**src/rtl/step_input_conditioner.sv**
```systemverilog
// Step-button debouncer and switch synchronizer between the board pins and the CPU.
// Optional auto-repeat while the button is held: define BTN_AUTO_REPEAT_EN.
module step_input_conditioner #(
  parameter int DEBOUNCE_CYCLES = 1_000_000,
  parameter int CNT_W           = 20,
  parameter int SW_W            = 6,
  parameter int REPEAT_CYCLES   = 50_000_000
) (
  input  logic            clk,
  input  logic            rst,
  input  logic            btn_raw,
  input  logic [SW_W-1:0] sw_raw,
  output logic [SW_W-1:0] sw_sync,
  output logic            step_pulse,
  output logic            btn_level,
  output logic [15:0]     step_count
);

  // Handshake note: there is none; step_pulse is a single-cycle strobe, step_count
  // advances on the same edge, and btn_level is a plain registered level.

  typedef enum logic [1:0] {
    S_IDLE         = 2'd0,
    S_PRESS_WAIT   = 2'd1,
    S_HELD         = 2'd2,
    S_RELEASE_WAIT = 2'd3
  } state_t;

  // The IDLE sample that opens a press already counts as one stable cycle, so the
  // press window closes one count earlier than the release window.
  localparam bit             C_DIRECT     = (DEBOUNCE_CYCLES == 1);
  localparam logic [CNT_W-1:0] C_PRESS_LAST =
    CNT_W'((DEBOUNCE_CYCLES >= 2) ? DEBOUNCE_CYCLES - 2 : 0);
  localparam logic [CNT_W-1:0] C_REL_LAST   = CNT_W'(DEBOUNCE_CYCLES - 1);

  logic            r_btn_meta;
  logic            r_btn_s;
  logic [SW_W-1:0] r_sw_meta;
  logic [SW_W-1:0] r_sw_s;

  state_t          r_state;
  state_t          w_next_state;
  logic [CNT_W-1:0] r_cnt;
  logic [CNT_W-1:0] w_next_cnt;
  logic            w_pulse;
  logic            w_next_level;
  logic            r_pulse;
  logic            r_level;
  logic [15:0]     r_count;

  always_ff @(posedge clk or posedge rst) begin
    if (rst) begin
      r_btn_meta <= 1'b0;
      r_btn_s    <= 1'b0;
      r_sw_meta  <= '0;
      r_sw_s     <= '0;
    end else begin
      r_btn_meta <= btn_raw;
      r_btn_s    <= r_btn_meta;
      r_sw_meta  <= sw_raw;
      r_sw_s     <= r_sw_meta;
    end
  end

`ifdef BTN_AUTO_REPEAT_EN
  localparam logic [CNT_W-1:0] C_REP_LAST = CNT_W'(REPEAT_CYCLES - 1);
  logic [CNT_W-1:0] r_rep;
  logic [CNT_W-1:0] w_next_rep;
`endif

  always_comb begin
    w_next_state = r_state;
    w_next_cnt   = r_cnt;
    w_pulse      = 1'b0;
`ifdef BTN_AUTO_REPEAT_EN
    w_next_rep   = r_rep;
`endif
    case (r_state)
      S_IDLE: begin
        if (r_btn_s) begin
          w_next_cnt = '0;
          if (C_DIRECT) begin
            w_next_state = S_HELD;
            w_pulse      = 1'b1;
`ifdef BTN_AUTO_REPEAT_EN
            w_next_rep   = '0;
`endif
          end else begin
            w_next_state = S_PRESS_WAIT;
          end
        end
      end
      S_PRESS_WAIT: begin
        if (!r_btn_s) begin
          w_next_state = S_IDLE;
        end else if (r_cnt == C_PRESS_LAST) begin
          w_next_state = S_HELD;
          w_pulse      = 1'b1;
`ifdef BTN_AUTO_REPEAT_EN
          w_next_rep   = '0;
`endif
        end else begin
          w_next_cnt = r_cnt + CNT_W'(1);
        end
      end
      S_HELD: begin
        if (!r_btn_s) begin
          w_next_state = S_RELEASE_WAIT;
          w_next_cnt   = '0;
        end else begin
`ifdef BTN_AUTO_REPEAT_EN
          if (r_rep == C_REP_LAST) begin
            w_pulse    = 1'b1;
            w_next_rep = '0;
          end else begin
            w_next_rep = r_rep + CNT_W'(1);
          end
`endif
        end
      end
      S_RELEASE_WAIT: begin
        // Repeat counter holds here; it is restarted only when HELD is re-entered.
        if (r_btn_s) begin
          w_next_state = S_HELD;
`ifdef BTN_AUTO_REPEAT_EN
          w_next_rep   = '0;
`endif
        end else if (r_cnt == C_REL_LAST) begin
          w_next_state = S_IDLE;
        end else begin
          w_next_cnt = r_cnt + CNT_W'(1);
        end
      end
      default: begin
        w_next_state = S_IDLE;
        w_next_cnt   = '0;
      end
    endcase
    w_next_level = (w_next_state == S_HELD) || (w_next_state == S_RELEASE_WAIT);
  end

  always_ff @(posedge clk or posedge rst) begin
    if (rst) begin
      r_state <= S_IDLE;
      r_cnt   <= '0;
      r_pulse <= 1'b0;
      r_level <= 1'b0;
      r_count <= '0;
    end else begin
      r_state <= w_next_state;
      r_cnt   <= w_next_cnt;
      r_pulse <= w_pulse;
      r_level <= w_next_level;
      r_count <= r_count + 16'(w_pulse);
    end
  end

`ifdef BTN_AUTO_REPEAT_EN
  always_ff @(posedge clk or posedge rst) begin
    if (rst) begin
      r_rep <= '0;
    end else begin
      r_rep <= w_next_rep;
    end
  end
`endif

  assign sw_sync    = r_sw_s;
  assign step_pulse = r_pulse;
  assign btn_level  = r_level;
  assign step_count = r_count;

endmodule

```
**config.mk**
```make
export PLATFORM = ihp-sg13g2
export DESIGN_NAME = step_input_conditioner
export DESIGN_NICKNAME = d
export VERILOG_FILES = /design/src/rtl/step_input_conditioner.sv
export SDC_FILE = /design/constraint.sdc
export NUM_CORES = 1
export LEC_CHECK = 0
export BUFFER_PORTS_ARGS = -buffer_cell sg13g2_buf_2
export CAP_MARGIN = 20
export CORE_MARGIN = 22
export CORE_UTILIZATION = 40
export DETAILED_ROUTE_END_ITERATION = 7
export HOLD_SLACK_MARGIN = 0.12
export PLACE_DENSITY = 0.59
export SLEW_MARGIN = 10
export SYNTH_ARGS = -nofsm -noshare
export SYNTH_HDL_FRONTEND = slang
export SYNTH_SLANG_ARGS = --single-unit
```
**constraint.sdc**
```tcl
create_clock -name clk -period 1.8 [get_ports clk]
set_clock_uncertainty 0.2 [all_clocks]
set_input_delay 0.36 -clock clk [delete_from_list [all_inputs] [get_ports clk]]
set_output_delay 0.36 -clock clk [all_outputs]
set_load 0.01 [all_outputs]
```
### Word-level counts from Yosys, hierarchy flattened

Index checks and enable logic that the tools add are counted.

* word-level logic and storage cells: 44
* bits in registers: 54
* output and inout port bits: 24
* input bits: 9

* $add $sub $neg: 2
* equal/unequal tests: 13
* muxes and demuxes: 17
* reductions and logical operators: 3

Operators with widths (count)
* $mux 20: 6
* $pmux 20 s4: 1
* $eq 20x20->1 const B: 2
* $add 20x1->20 const B: 1
* $add 16x1->16: 1
* $mux 2: 6
* $ne 2x2->1 const B: 6
* $eq 2x2->1 const B: 4
* $pmux 2 s4: 1
* $reduce_and 6->1: 1
* $mux 1: 3
* $eq 2x1->1 const B: 1
* $logic_not 2->1: 1
* $logic_or 1x1->1: 1

### Depth between registers and ports, before layout

Gate-level depths: netlist (run 1).

* depth after elaboration: 6
* gate-level depth with buffers: 10
* gate-level depth less buffers: 6

### Least setup slack after synthesis (run 1)

OpenSTA, ideal clock, no wires.

* path kind: flip-flop to flip-flop
* start: register r_cnt[0]
* end: register r_cnt[17]
* clock period less this slack: 1.589 ns
* cell stages (with the launch flop): 11
* setup time: 0.122 ns
* buffers on the path: 4
* data required time: 1.478 ns
* path slack: 0.211 ns
* arrival: 1.267 ns
* path through: dfrbpq_1 > buf_8 > nand4_1 > nor2_2 > nand3_1 > a22oi_1 > buf_2 > nand2b_1 > buf_8 > buf_8 > o21ai_1

* cells in the longest elaborated chain, start to end: 4
* elaborated cells on any way between the ends: 11
* classes of those cells: 1 x add/sub; 4 x eq/ne; 5 x mux; 1 x reduce/logical

RTL lines
* from (decl): line 43 `logic [CNT_W-1:0] r_cnt;`
* from (signal assigned): line 151 `r_cnt <= w_next_cnt;`
* $add 20x1->20: line 103, 131
* $mux 20, on equally long branches: line 128, 96
* $mux 20, on equally long branches: line 123, 94
* $pmux 20 s4: line 78 `case (r_state)`

Several ways; a longest one is shown, not always the timed one. The select of a mux whose other input is x is not followed.
A chain may end at the register's enable or synchronous reset.

### Worst setup path after layout (run 1)

* start: register r_cnt[14]
* end: register r_count[15], in the netlist step_count[15]

* cells in the longest elaborated chain, start to end: 5

RTL lines
* $eq 20x20->1: line 96 `end else if (r_cnt == C_PRESS_LAST) begin`
* $mux 1: line 96
* $mux 1: line 94 `if (!r_btn_s) begin`
* $mux 1: line 78
* $add 16x1->16: line 154 `r_count <= r_count + 16'(w_pulse);`
* to (signal assigned): line 154
* to (decl): line 49 `logic [15:0] r_count;`

No other way between the ends.

==> results of run 1 <==
## registers in the layout, indices dropped and copies added, names as in the netlist
signal and cells:
r_btn_meta 1, r_sw_meta 6, r_cnt 20, btn_level 1, sw_sync 6, r_state 1, step_count 16, step_pulse 1
r_btn_s 1
## area by class of cell
type | instances | area share
clock buffers | 9 | 0.02469
inverters | 13 | 0.01337
clock inverters | 3 | 0.003086
multi-input cells | 154 | 0.2936
flip-flops and latches | 53 | 0.4907
repair buffers | 84 | 0.1746
## worst max path at each step
stage                          start                       end  slack [ns]  cells past startpoint
2_1_floorplan                    rst       btn_level$_DFF_PP0_        0.10                      1
3_3_place_gp    r_cnt[6]$_DFFE_PP0P_      r_cnt[6]$_DFFE_PP0P_        0.17                      7
3_5_place_dp   r_cnt[14]$_DFFE_PP0P_     r_cnt[14]$_DFFE_PP0P_        0.10                      7
4_1_cts        r_cnt[14]$_DFFE_PP0P_     r_cnt[14]$_DFFE_PP0P_        0.08                      7
5_1_grt        r_cnt[14]$_DFFE_PP0P_  step_count[10]$_DFF_PP0_       -0.01                      8
6_report       r_cnt[14]$_DFFE_PP0P_  step_count[15]$_DFF_PP0_        0.11                      8
## layout by cell type (no fill, tap or decap), types with 4 or more instances in the layout
| master | synthesis | final |
|---|---|---|
| buf_1 | 3 | 19 |
| nand2_1 | 16 | 16 |
| buf_4 | 0 | 9 |
| and2_1 | 6 | 6 |
| xor2_1 | 4 | 4 |
| buf_2 | 3 | 39 |
| nand3_1 | 15 | 15 |
| nand2b_1 | 10 | 10 |
| dfrbpq_1 | 53 | 53 |
| nor2_1 | 12 | 11 |
| a21oi_1 | 5 | 5 |
| xnor2_1 | 12 | 12 |
| inv_1 | 13 | 16 |
| dlygate4sd3_1 | 0 | 25 |
| or2_1 | 7 | 7 |
| o21ai_1 | 34 | 34 |
| nand4_1 | 11 | 11 |
## metal layers
layer	GRT usage	part of all wire	vias to the layer above
Metal4	0	0.020	0
Metal2	0.1277	0.56	820
Metal3	0.07236	0.42	27
Metal5	0	0	-
Metal1	-	-	1009
## metrics by stage
stage / TNS [ns] / std cells / setup WS (ns) / power (µW)
floorplan: 0 / 229 / 0.1042 / 1678
global placement: 0 / 275 / 0.1671 / 1698
detailed placement: 0 / 275 / 0.1034 / 1698
CTS: 0 / 312 / 0.08290 / 2141
global route: -0.01195 / 316 / -0.01195 / 2190
finish: 0 / 316 / 0.1075 / 2127
## cell usage after synthesis
library cell,n,share of area
or2_1,7,0.015
nand4_1,11,0.028
buf_2,3,0.0063
nor2_1,12,0.020
nand2_1,16,0.027
nand2b_1,10,0.021
nor4_2,3,0.015
nor2b_1,1,0.0021
nor2_2,1,0.0025
or4_1,2,0.0067
xor2_1,4,0.013
inv_1,13,0.016
o21ai_1,34,0.071
nor3_1,3,0.0063
nand3_1,15,0.031
a22oi_1,2,0.0050
and4_1,3,0.010
nand3b_1,3,0.0088
nor4_1,3,0.0075
xnor2_1,12,0.040
and2_1,6,0.013
dfrbpq_1,53,0.60
buf_1,3,0.0050
a21oi_1,5,0.010
buf_8,3,0.016
mux2_1,1,0.0042
## worst reg2reg max path, stage by stage (launching register included)
cell	delay (ns)
dfrbpq_1	0.23
nand4_1	0.17
nor4_2	0.22
buf_1	0.12
buf_1	0.08
and4_1	0.15
and4_1	0.21
nand3_1	0.11
xnor2_1	0.10
## timing repair
action	CTS	global route
gates resized for setup	0	6
setup buffers	0	4
endpoints found under the hold margin	25	0
hold buffers	25	0
endpoints found under the setup margin	0	19
## cells by family (layout without fill, tap and decap cells)
family	count (synthesis)	in the layout	share of synthesized area
AND/OR/NAND/NOR	96	96	0.2130
flip-flops	53	53	0.5988
AO/OA/AOI/OAI	41	41	0.08659
buffers and inverters	22	109	0.04393
XOR/XNOR	16	16	0.05356
multiplexers	1	1	0.004184
## where the power goes
part	internal (µW)	total (µW)	switching, µW
Combinational	42.6	87.5	44.9
Sequential	1600	1610	8.81
Clock	189	430	241
==> results_dict.tcl, run 1 <==
set metrics [dict create \
    cts-root-buf "buf_4" \
    hp-start "r_cnt[13]$_DFFE_PP0P_" \
    multiInputGateArea_um2 1553 \
    syn2layout_area_growth_pct 22.01 \
    placed_area_um2 4694 \
    slew_viol_final 0 \
    path_clk_slew_ns 0.05 \
    gp_congestion 0.4744 \
    start_util 0.4098 \
    max_stage_delay_ns 0.23 \
    design_area_um2 5291 \
    dieWidth_um 148.1 \
    relSlewSlack 0.8963 \
    avgSynthCellArea_um2 18.94 \
    nFillCells 607 \
    fin_util 0.5000 \
    min_delay_worst_endpoint "r_cnt[13]$_DFFE_PP0P_" \
    p_per_area_nw_per_um2 402.0 \
    std_cell_rows 27 \
    num-nets-final 324 \
    ys_seq_area_frac 0.5988 \
    io-pin-count 33 \
    grt_usage 0.04830 \
    cp.required_ns 1.71 \
    gr-total-overflow 0 \
    grt_pass1_vias 1879 \
    core_area_um2 10580 \
    dpl.hpwl_um 5249 \
    clk_latency_ns 0.23 \
    vdd_drop_max_uv 3230 \
    drc 0 \
    whs_path_depth 2 \
    cts.htree.levels 3 \
    setup_viol 0 \
    hp-class "flop to flop" \
    num_tap_cells 0 \
    syn_nets 238 \
    r2r_end "step_count[15]$_DFF_PP0_" \
    fin_hold_ws_ns 0.1172 \
    routedWlPerCell_um 23.70 \
    critPathTopFamily "simple AND/OR/NAND/NOR gates" \
    ant_nets 0 \
    fanout_violations 0 \
    critPathLaunchType "flop" \
    die_area_um2 21940 \
    r2r_cells 8 \
    synth_cell_types 26 \
    period_minus_slack_ns 1.693 \
    cp_max_fo 5 \
    tightest_slew_ns 0.2600 \
    worst-path-buf-inv 2 \
    synth_cells 229 \
    cts_tree "done" \
    netlist_area_um2 4336 \
    port_buffers 32 \
    yosys_register_bits 53 \
    first_pass_iters 4 \
    status "complete, no violations" \
    clockBufferDepth 2 \
    clkSinkCount 53 \
    cp-end-kind "flop" \
    worstPathArrival_ns 1.61 \
    drtIter0Drc 88 \
    power_leakage_uw 0.3595 \
    grt_max_degree 9 \
    ys_warn_count 1 \
    reg2reg_from "r_cnt[14]$_DFFE_PP0P_" \
    totalWireLength_um 7490 \
    die_h_um 148.1 \
    rrSetupSlack_ns 0.11 \
    path_class "flop to flop" \
    grt_pass1_wl_um 11890 \
    vias 1856 \
    seqCellArea_um2 2596 \
    drive_above_1_share 0.1709 \
    timing.final.crit_share 0.9403 \
    slowest_stage "dfrbpq_1" \
    wirelength_metal2_um 4162 \
    hold_violations 0 \
    detail_route.vias_per_cell 5.873 \
    fmax_mhz 590.8 \
    diodes 0 \
    numCtsBuffers 9 \
    drv_cap 0 \
    crit_chain "nand4_1 > nor4_2 > buf_1 > buf_1 > and4_1 > and4_1 > nand3_1 > xnor2_1" \
    grt_antenna_before_repair 0 \
    wl_metal4_um 151 \
    wl_metal3_um 3176 \
]
(Power assumes the default switching activity.)
==> run 2: changes to the inputs <==
--- a/config.mk
+++ b/config.mk
@@ -5,13 +5,15 @@
 export SDC_FILE = /design/constraint.sdc
 export NUM_CORES = 1
 export LEC_CHECK = 0
+export ABC_AREA = 1
+export ABC_CLOCK_PERIOD_IN_PS = 1800
 export BUFFER_PORTS_ARGS = -buffer_cell sg13g2_buf_2
 export CAP_MARGIN = 20
 export CORE_MARGIN = 22
 export CORE_UTILIZATION = 40
 export DETAILED_ROUTE_END_ITERATION = 7
 export HOLD_SLACK_MARGIN = 0.12
-export PLACE_DENSITY = 0.59
+export PLACE_DENSITY = 0.6
 export SLEW_MARGIN = 10
 export SYNTH_ARGS = -nofsm -noshare
 export SYNTH_HDL_FRONTEND = slang
==> results_dict.tcl, run 2 <==
set metrics [dict create \
    status "finished with violations" \
    violations "setup timing" \
    tightest_slew_ns 0.2061 \
    critPathCapture "r_cnt[19]$_DFFE_PP0P_" \
    worstPathArrival_ns 1.81 \
    clkSinkCount 53 \
    swShare 0.1409 \
    syn_nets 254 \
    synth_top_area_share 0.6208 \
    cts.htree.levels 3 \
    crit_chain "nand3_1 > buf_4 > nor2_2 > inv_2 > nor2_2 > nand3_1 > nand2b_2 > nor2_2 > nand3_1 > nor2_2 > nand3_1 > nor2_2 > buf_2 > buf_2 > nand2_2 > a21oi_2 > a21oi_1" \
    cts_tree "done" \
    fmax_mhz 528.8 \
    rsz0062_at_grt "true" \
    detail_route.vias_per_cell 5.028 \
    ys_seq_area_frac 0.6208 \
    start_util 0.4182 \
    cp_max_fo 4 \
    p_sw_uw 305.0 \
    slowest_stage "dfrbpq_1" \
    gp_congestion 0.5097 \
    grt_antenna_before_repair 0 \
    avgSynthCellArea_um2 17.07 \
    mostFrequentLayoutCell "buf_1" \
    synthTopCellsByArea "dfrbpq_1, inv_1, nand3_1" \
    drive_above_1_share 0.2723 \
    hold_violations 0 \
    p_per_area_nw_per_um2 373.2 \
    clk_latency_ns 0.23 \
    p_int_uw 1860 \
    tns_ns -0.4368 \
    p_total_uw 2166 \
    drc 0 \
    clkPwrFrac 0.198 \
    synth_most_common_cell "dfrbpq_1" \
    totalWireLength_um 7549 \
    critPathLaunchType "flop" \
    diodes 0 \
    io-pin-count 33 \
    critPathTopFamily "simple AND/OR/NAND/NOR gates" \
    reg2reg_from "r_cnt[3]$_DFFE_PP0P_" \
    r2r_end "r_cnt[19]$_DFFE_PP0P_" \
    final_cell_mix "buf_1, dfrbpq_1, inv_1, buf_2, nand3_1" \
    relSlewSlack 0.9178 \
    power_leakage_uw 0.2939 \
    dieWidth_um 146.3 \
    clockBufferDepth 2 \
    rrSetupSlack_ns -0.09 \
    routedWlPerCell_um 19.21 \
    syn2layout_area_growth_pct 38.74 \
    ant_nets 0 \
    first_pass_iters 4 \
    drv_cap 0 \
    timing.final.crit_share 1.051 \
    worst-path-buf-inv 4 \
    core_area_um2 10000 \
    num-nets-final 401 \
    hp-class "flop to flop" \
    numCtsBuffers 9 \
    fin_hold_ws_ns 0.1231 \
    ys_warn_count 1 \
    cp.required_ns 1.72 \
    die_h_um 146.3 \
    synthFlopType "dfrbpq_1" \
    critPathLaunch "r_cnt[3]$_DFFE_PP0P_" \
    cp.depth 17 \
    fanout_violations 0 \
    grt_pass1_wl_um 11940 \
    period_minus_slack_ns 1.891 \
    die_area_um2 21390 \
    slew_viol_final 0 \
    setup_ws_ns -0.09110 \
    port_buffers 32 \
    synth_cell_types 20 \
    top_register "r_cnt" \
    grt_pass1_vias 2060 \
    dpl.hpwl_um 5282 \
    synthTopCellsByCount "dfrbpq_1, inv_1, nand2_1" \
    grt_max_degree 9 \
    path_class "flop to flop" \
    setup_viol 9 \
    cp-end-kind "flop" \
    num_tap_cells 0 \
    cts-root-buf "buf_4" \
    yosys_register_bits 53 \
    std_cell_rows 26 \
    gr-total-overflow 0 \
    power_frac_comb 0.053 \
    max_stage_delay_ns 0.19 \
    r2r_cells 17 \
    path_clk_slew_ns 0.05 \
    timing.critical_path.mode_cell "nor2_2" \
    vias 1976 \
    synth_cells 245 \
    largest_register_ffs 20 \
    vdd_drop_max_uv 3153 \
    grt_usage 0.04848 \
    fin_util 0.5802 \
    netlist_area_um2 4182 \
    drtIter0Drc 68 \
    seqPwrFrac 0.749 \
    synth_top_area_cell "dfrbpq_1" \
]
-- run 2: changes by cell type in the layout (fill, tap and decap cells not counted), moves of 8 or more --
cell and delta:
nand2b_1 -8, nand2_2 +13, o21ai_1 -15, buf_1 +49
nor2_2 +14, nand3_1 +12, inv_1 +29
-- run 2: layout make-up --
| type | instances | area (µm²) |
|---|---|---|
| multi-input combinational | 143 | 1433 |
| clock inverter | 3 | 16.33 |
| sequential | 53 | 2607 |
| fill | 549 | 4199 |
| inverter | 47 | 264.9 |
| timing repair buffer | 138 | 1350 |
| clock buffer | 9 | 130.6 |
-- run 2: power groups by stage --
stage	clock [µW]	sequential, µW	combinational, µW
2_1_floorplan	0	1650	38.5
3_3_place_gp	0	1640	86.9
3_5_place_dp	0	1640	87.8
4_1_cts	446	1620	108
5_1_grt	481	1620	125
6_report	429	1620	114
-- run 2: what timing repair did --
item	4_1_cts	5_1_grt
endpoints found under the setup margin	9	31
setup buffers	14	12
hold buffers	23	0
pin swaps	5	25
endpoints found under the hold margin	23	0
gates resized for setup	10	38
-- run 2: tightest hold or removal path: stages, from the launching register on --
cell and delay (ns):
dfrbpq_1 0.20, inv_1 0.04, a21oi_1 0.05
-- run 2: per-layer routing --
layer | routed length [µm] | GRT usage | part of all wire | vias to the layer above
Metal2 | 4459 | 0.1293 | 0.59 | 844
Metal4 | 49 | 0 | 0.0065 | 0
Metal1 | - | - | - | 1115
Metal5 | 0 | 0 | 0 | -
Metal3 | 3040 | 0.07165 | 0.40 | 17
-- run 2: worst min path at each step --
stage | start | endpoint | slack, ns | depth (start not counted)
2_1_floorplan | r_btn_meta$_DFF_PP0_ | r_btn_s$_DFF_PP0_ | -0.02 | 0
3_3_place_gp | r_sw_meta[4]$_DFF_PP0_ | sw_sync[4]$_DFF_PP0_ | -0.02 | 0
3_5_place_dp | r_sw_meta[2]$_DFF_PP0_ | sw_sync[2]$_DFF_PP0_ | -0.01 | 0
4_1_cts | r_cnt[5]$_DFFE_PP0P_ | r_cnt[5]$_DFFE_PP0P_ | 0.12 | 2
5_1_grt | r_cnt[5]$_DFFE_PP0P_ | r_cnt[5]$_DFFE_PP0P_ | 0.14 | 2
6_report | r_cnt[5]$_DFFE_PP0P_ | r_cnt[5]$_DFFE_PP0P_ | 0.12 | 2
-- run 2: cell families (layout without fill, tap and decap cells) --
logic type | count (synthesis) | after routing | synth area share
DFF | 53 | 53 | 0.6208
buffers and inverters | 49 | 197 | 0.06508
and+or+nand+nor | 104 | 104 | 0.2178
AOI/OAI and AO/OA | 30 | 30 | 0.06508
xor gates and xnor gates | 9 | 9 | 0.03124
-- run 2: stage by stage --
step,instance area [µm²],setup slack (ns),instances
5_1_grt,5802,-0.2519,393
4_1_cts,5607,-0.07980,385
3_3_place_gp,4939,-0.09769,336
2_1_floorplan,4182,-0.03519,245
3_5_place_dp,4939,-0.1167,336
6_report,5802,-0.09110,393
==> run 3: changes to the inputs <==
--- a/config.mk
+++ b/config.mk
@@ -5,7 +5,6 @@
 export SDC_FILE = /design/constraint.sdc
 export NUM_CORES = 1
 export LEC_CHECK = 0
-export ABC_AREA = 1
 export ABC_CLOCK_PERIOD_IN_PS = 1800
 export BUFFER_PORTS_ARGS = -buffer_cell sg13g2_buf_2
 export CAP_MARGIN = 20
@@ -13,7 +12,8 @@
 export CORE_UTILIZATION = 40
 export DETAILED_ROUTE_END_ITERATION = 7
 export HOLD_SLACK_MARGIN = 0.12
-export PLACE_DENSITY = 0.6
+export PLACE_DENSITY = 0.59
+export SKIP_CTS_REPAIR_TIMING = 1
 export SLEW_MARGIN = 10
 export SYNTH_ARGS = -nofsm -noshare
 export SYNTH_HDL_FRONTEND = slang
==> constraint.sdc (replaced) <==
create_clock -name clk -period 1.8 [get_ports clk]
set_clock_uncertainty 0.2 [all_clocks]
set_input_delay 0.36 -clock clk [delete_from_list [all_inputs] [get_ports clk]]
set_output_delay 0.36 -clock clk [all_outputs]
set_load 0.1 [all_outputs]
==> results_dict.tcl, run 3 (same netlist as run 1, synthesis figures left out) <==
set metrics [dict create \
    grt_pass1_vias 1772 \
    setup_viol 0 \
    placed_area_um2 4679 \
    critPathLaunchType "flop" \
    hold_violations 1 \
    power_frac_comb 0.049 \
    cp-end-kind "flop" \
    setup_ws_ns 0.1159 \
    largest_register_ffs 20 \
    port_buffers 32 \
    worst-path-buf-inv 2 \
    drtIter0Drc 87 \
    crit_chain "nand4_1 > nor4_2 > nand3_1 > a22oi_1 > buf_2 > buf_1 > mux2_1 > nand2_1" \
    diodes 0 \
    grt_pass1_wl_um 10960 \
    final_cell_mix "dfrbpq_1, buf_2, o21ai_1, dlygate4sd3_1" \
    cts.htree.levels 3 \
    path_clk_slew_ns 0.05 \
    pre_cts_ws_ns 0.1480 \
    totalWireLength_um 7019 \
    cts_tree "done" \
    cp.required_ns 1.71 \
    drv_cap 0 \
    p_sw_uw 315.5 \
    syn2layout_area_growth_pct 18.16 \
    p_int_uw 1829 \
    finalNonFillerCells 305 \
    tns_ns 0 \
    grt_max_degree 9 \
    clkPwrFrac 0.201 \
    std_cell_rows 27 \
    clockBufferDepth 2 \
    seqPwrFrac 0.750 \
    fin_hold_ws_ns -0.002954 \
    dpl.hpwl_um 5137 \
    cts-root-buf "buf_4" \
    num-nets-final 313 \
    drc 0 \
    top_register "r_cnt" \
    clk_latency_ns 0.23 \
    critPathTopFamily "simple AND/OR/NAND/NOR gates" \
    die_h_um 148.1 \
    die_area_um2 21940 \
    status "finished with violations" \
    slowest_stage "dfrbpq_1" \
    timing.final.crit_share 0.9356 \
    power_leakage_uw 0.3677 \
    grt_antenna_before_repair 0 \
    num_tap_cells 0 \
    dp.cells 274 \
    p_per_area_nw_per_um2 418.6 \
    io-pin-count 33 \
    vias 1807 \
    detail_route.vias_per_cell 5.925 \
    gp_congestion 0.4769 \
    swShare 0.1471 \
    mostFrequentLayoutCell "dfrbpq_1" \
    tightest_slew_ns 0.2656 \
    worstPathArrival_ns 1.60 \
    core_area_um2 10580 \
    path_class "flop to flop" \
    drive_above_1_share 0.1803 \
    cp_max_fo 6 \
    slew_viol_final 0 \
    routedWlPerCell_um 23.01 \
    period_minus_slack_ns 1.684 \
    first_pass_iters 4 \
    max_stage_delay_ns 0.23 \
    design_area_um2 5124 \
    hp-class "flop to flop" \
    wl_metal4_um 127 \
    gr-total-overflow 0 \
    wl_metal3_um 3037 \
    ant_nets 0 \
    wirelength_metal2_um 3853 \
    vdd_drop_max_uv 4006 \
    violations "hold timing" \
    clkSinkCount 53 \
    fmax_mhz 593.8 \
    grt_usage 0.04466 \
    relSlewSlack 0.8941 \
    start_util 0.4098 \
    numCtsBuffers 9 \
    fanout_violations 0 \
    dieWidth_um 148.1 \
]
[run 3: cell count changes in the layout (fill, tap and decap cells not counted), sizes merged, moves of 7 or more]
| cell | before | now |
|---|---|---|
| buf | 124 | 65 |
| nand2b | 3 | 10 |
| or2 | 0 | 7 |
| nand3 | 27 | 15 |
| nand2 | 30 | 16 |
| nor2 | 26 | 13 |
| inv | 50 | 16 |
| xnor2 | 5 | 12 |
| o21ai | 19 | 34 |
[run 3: worst register-to-register path, delay by kind of cell (launching register included)]
kind	cells	stage delay, ns
compound gates	1	0.14
buf+inv	2	0.26
flops	1	0.23
mux	1	0.19
simple gates	4	0.56
[run 3: worst paths after layout]
path                                         from                    end  slack, ns  cells after the start
setup / recovery            r_cnt[14]$_DFFE_PP0P_   r_cnt[5]$_DFFE_PP0P_       0.12                      8
hold / removal             r_sw_meta[5]$_DFF_PP0_   sw_sync[5]$_DFF_PP0_     -0.003                      0
setup reg to reg            r_cnt[14]$_DFFE_PP0P_   r_cnt[5]$_DFFE_PP0P_       0.12                      8
hold reg to reg            r_sw_meta[5]$_DFF_PP0_   sw_sync[5]$_DFF_PP0_     -0.003                      0
max in group asynchronous                     rst  r_cnt[14]$_DFFE_PP0P_       0.77                      4
min in group asynchronous                     rst   sw_sync[2]$_DFF_PP0_       0.24                      2
[run 3: through the flow]
step	total power [µW]	utilization
4_1_cts	2148	0.4561
2_1_floorplan	1699	-
5_1_grt	2214	0.4842
3_3_place_gp	1719	0.4422
6_report	2145	0.4842
3_5_place_dp	1719	0.4422
[run 3: routing by layer]
layer | global-route usage | vias to the layer above | part of all wire
Metal5 | 0 | - | 0
Metal4 | 0 | 0 | 0.018
Metal3 | 0.06914 | 23 | 0.43
Metal2 | 0.1152 | 795 | 0.55
Metal1 | - | 989 | -
[run 3: area by class of cell]
cell class	count	area, µm²
Multi-Input combinational cell	154	1550
Timing Repair Buffer	73	758.4
Clock inverter	3	16.33
Inverter	13	70.76
Fill cell	617	5458
Sequential cell	53	2598
Clock buffer	9	130.6
[run 3: power groups by stage]
stage | Clock [µW] | Combinational [µW] | Sequential [µW]
2_1_floorplan | 0 | 47.4 | 1650
3_3_place_gp | 0 | 89.7 | 1630
3_5_place_dp | 0 | 89.4 | 1630
4_1_cts | 451 | 89.9 | 1610
5_1_grt | 493 | 116 | 1610
6_report | 431 | 106 | 1610
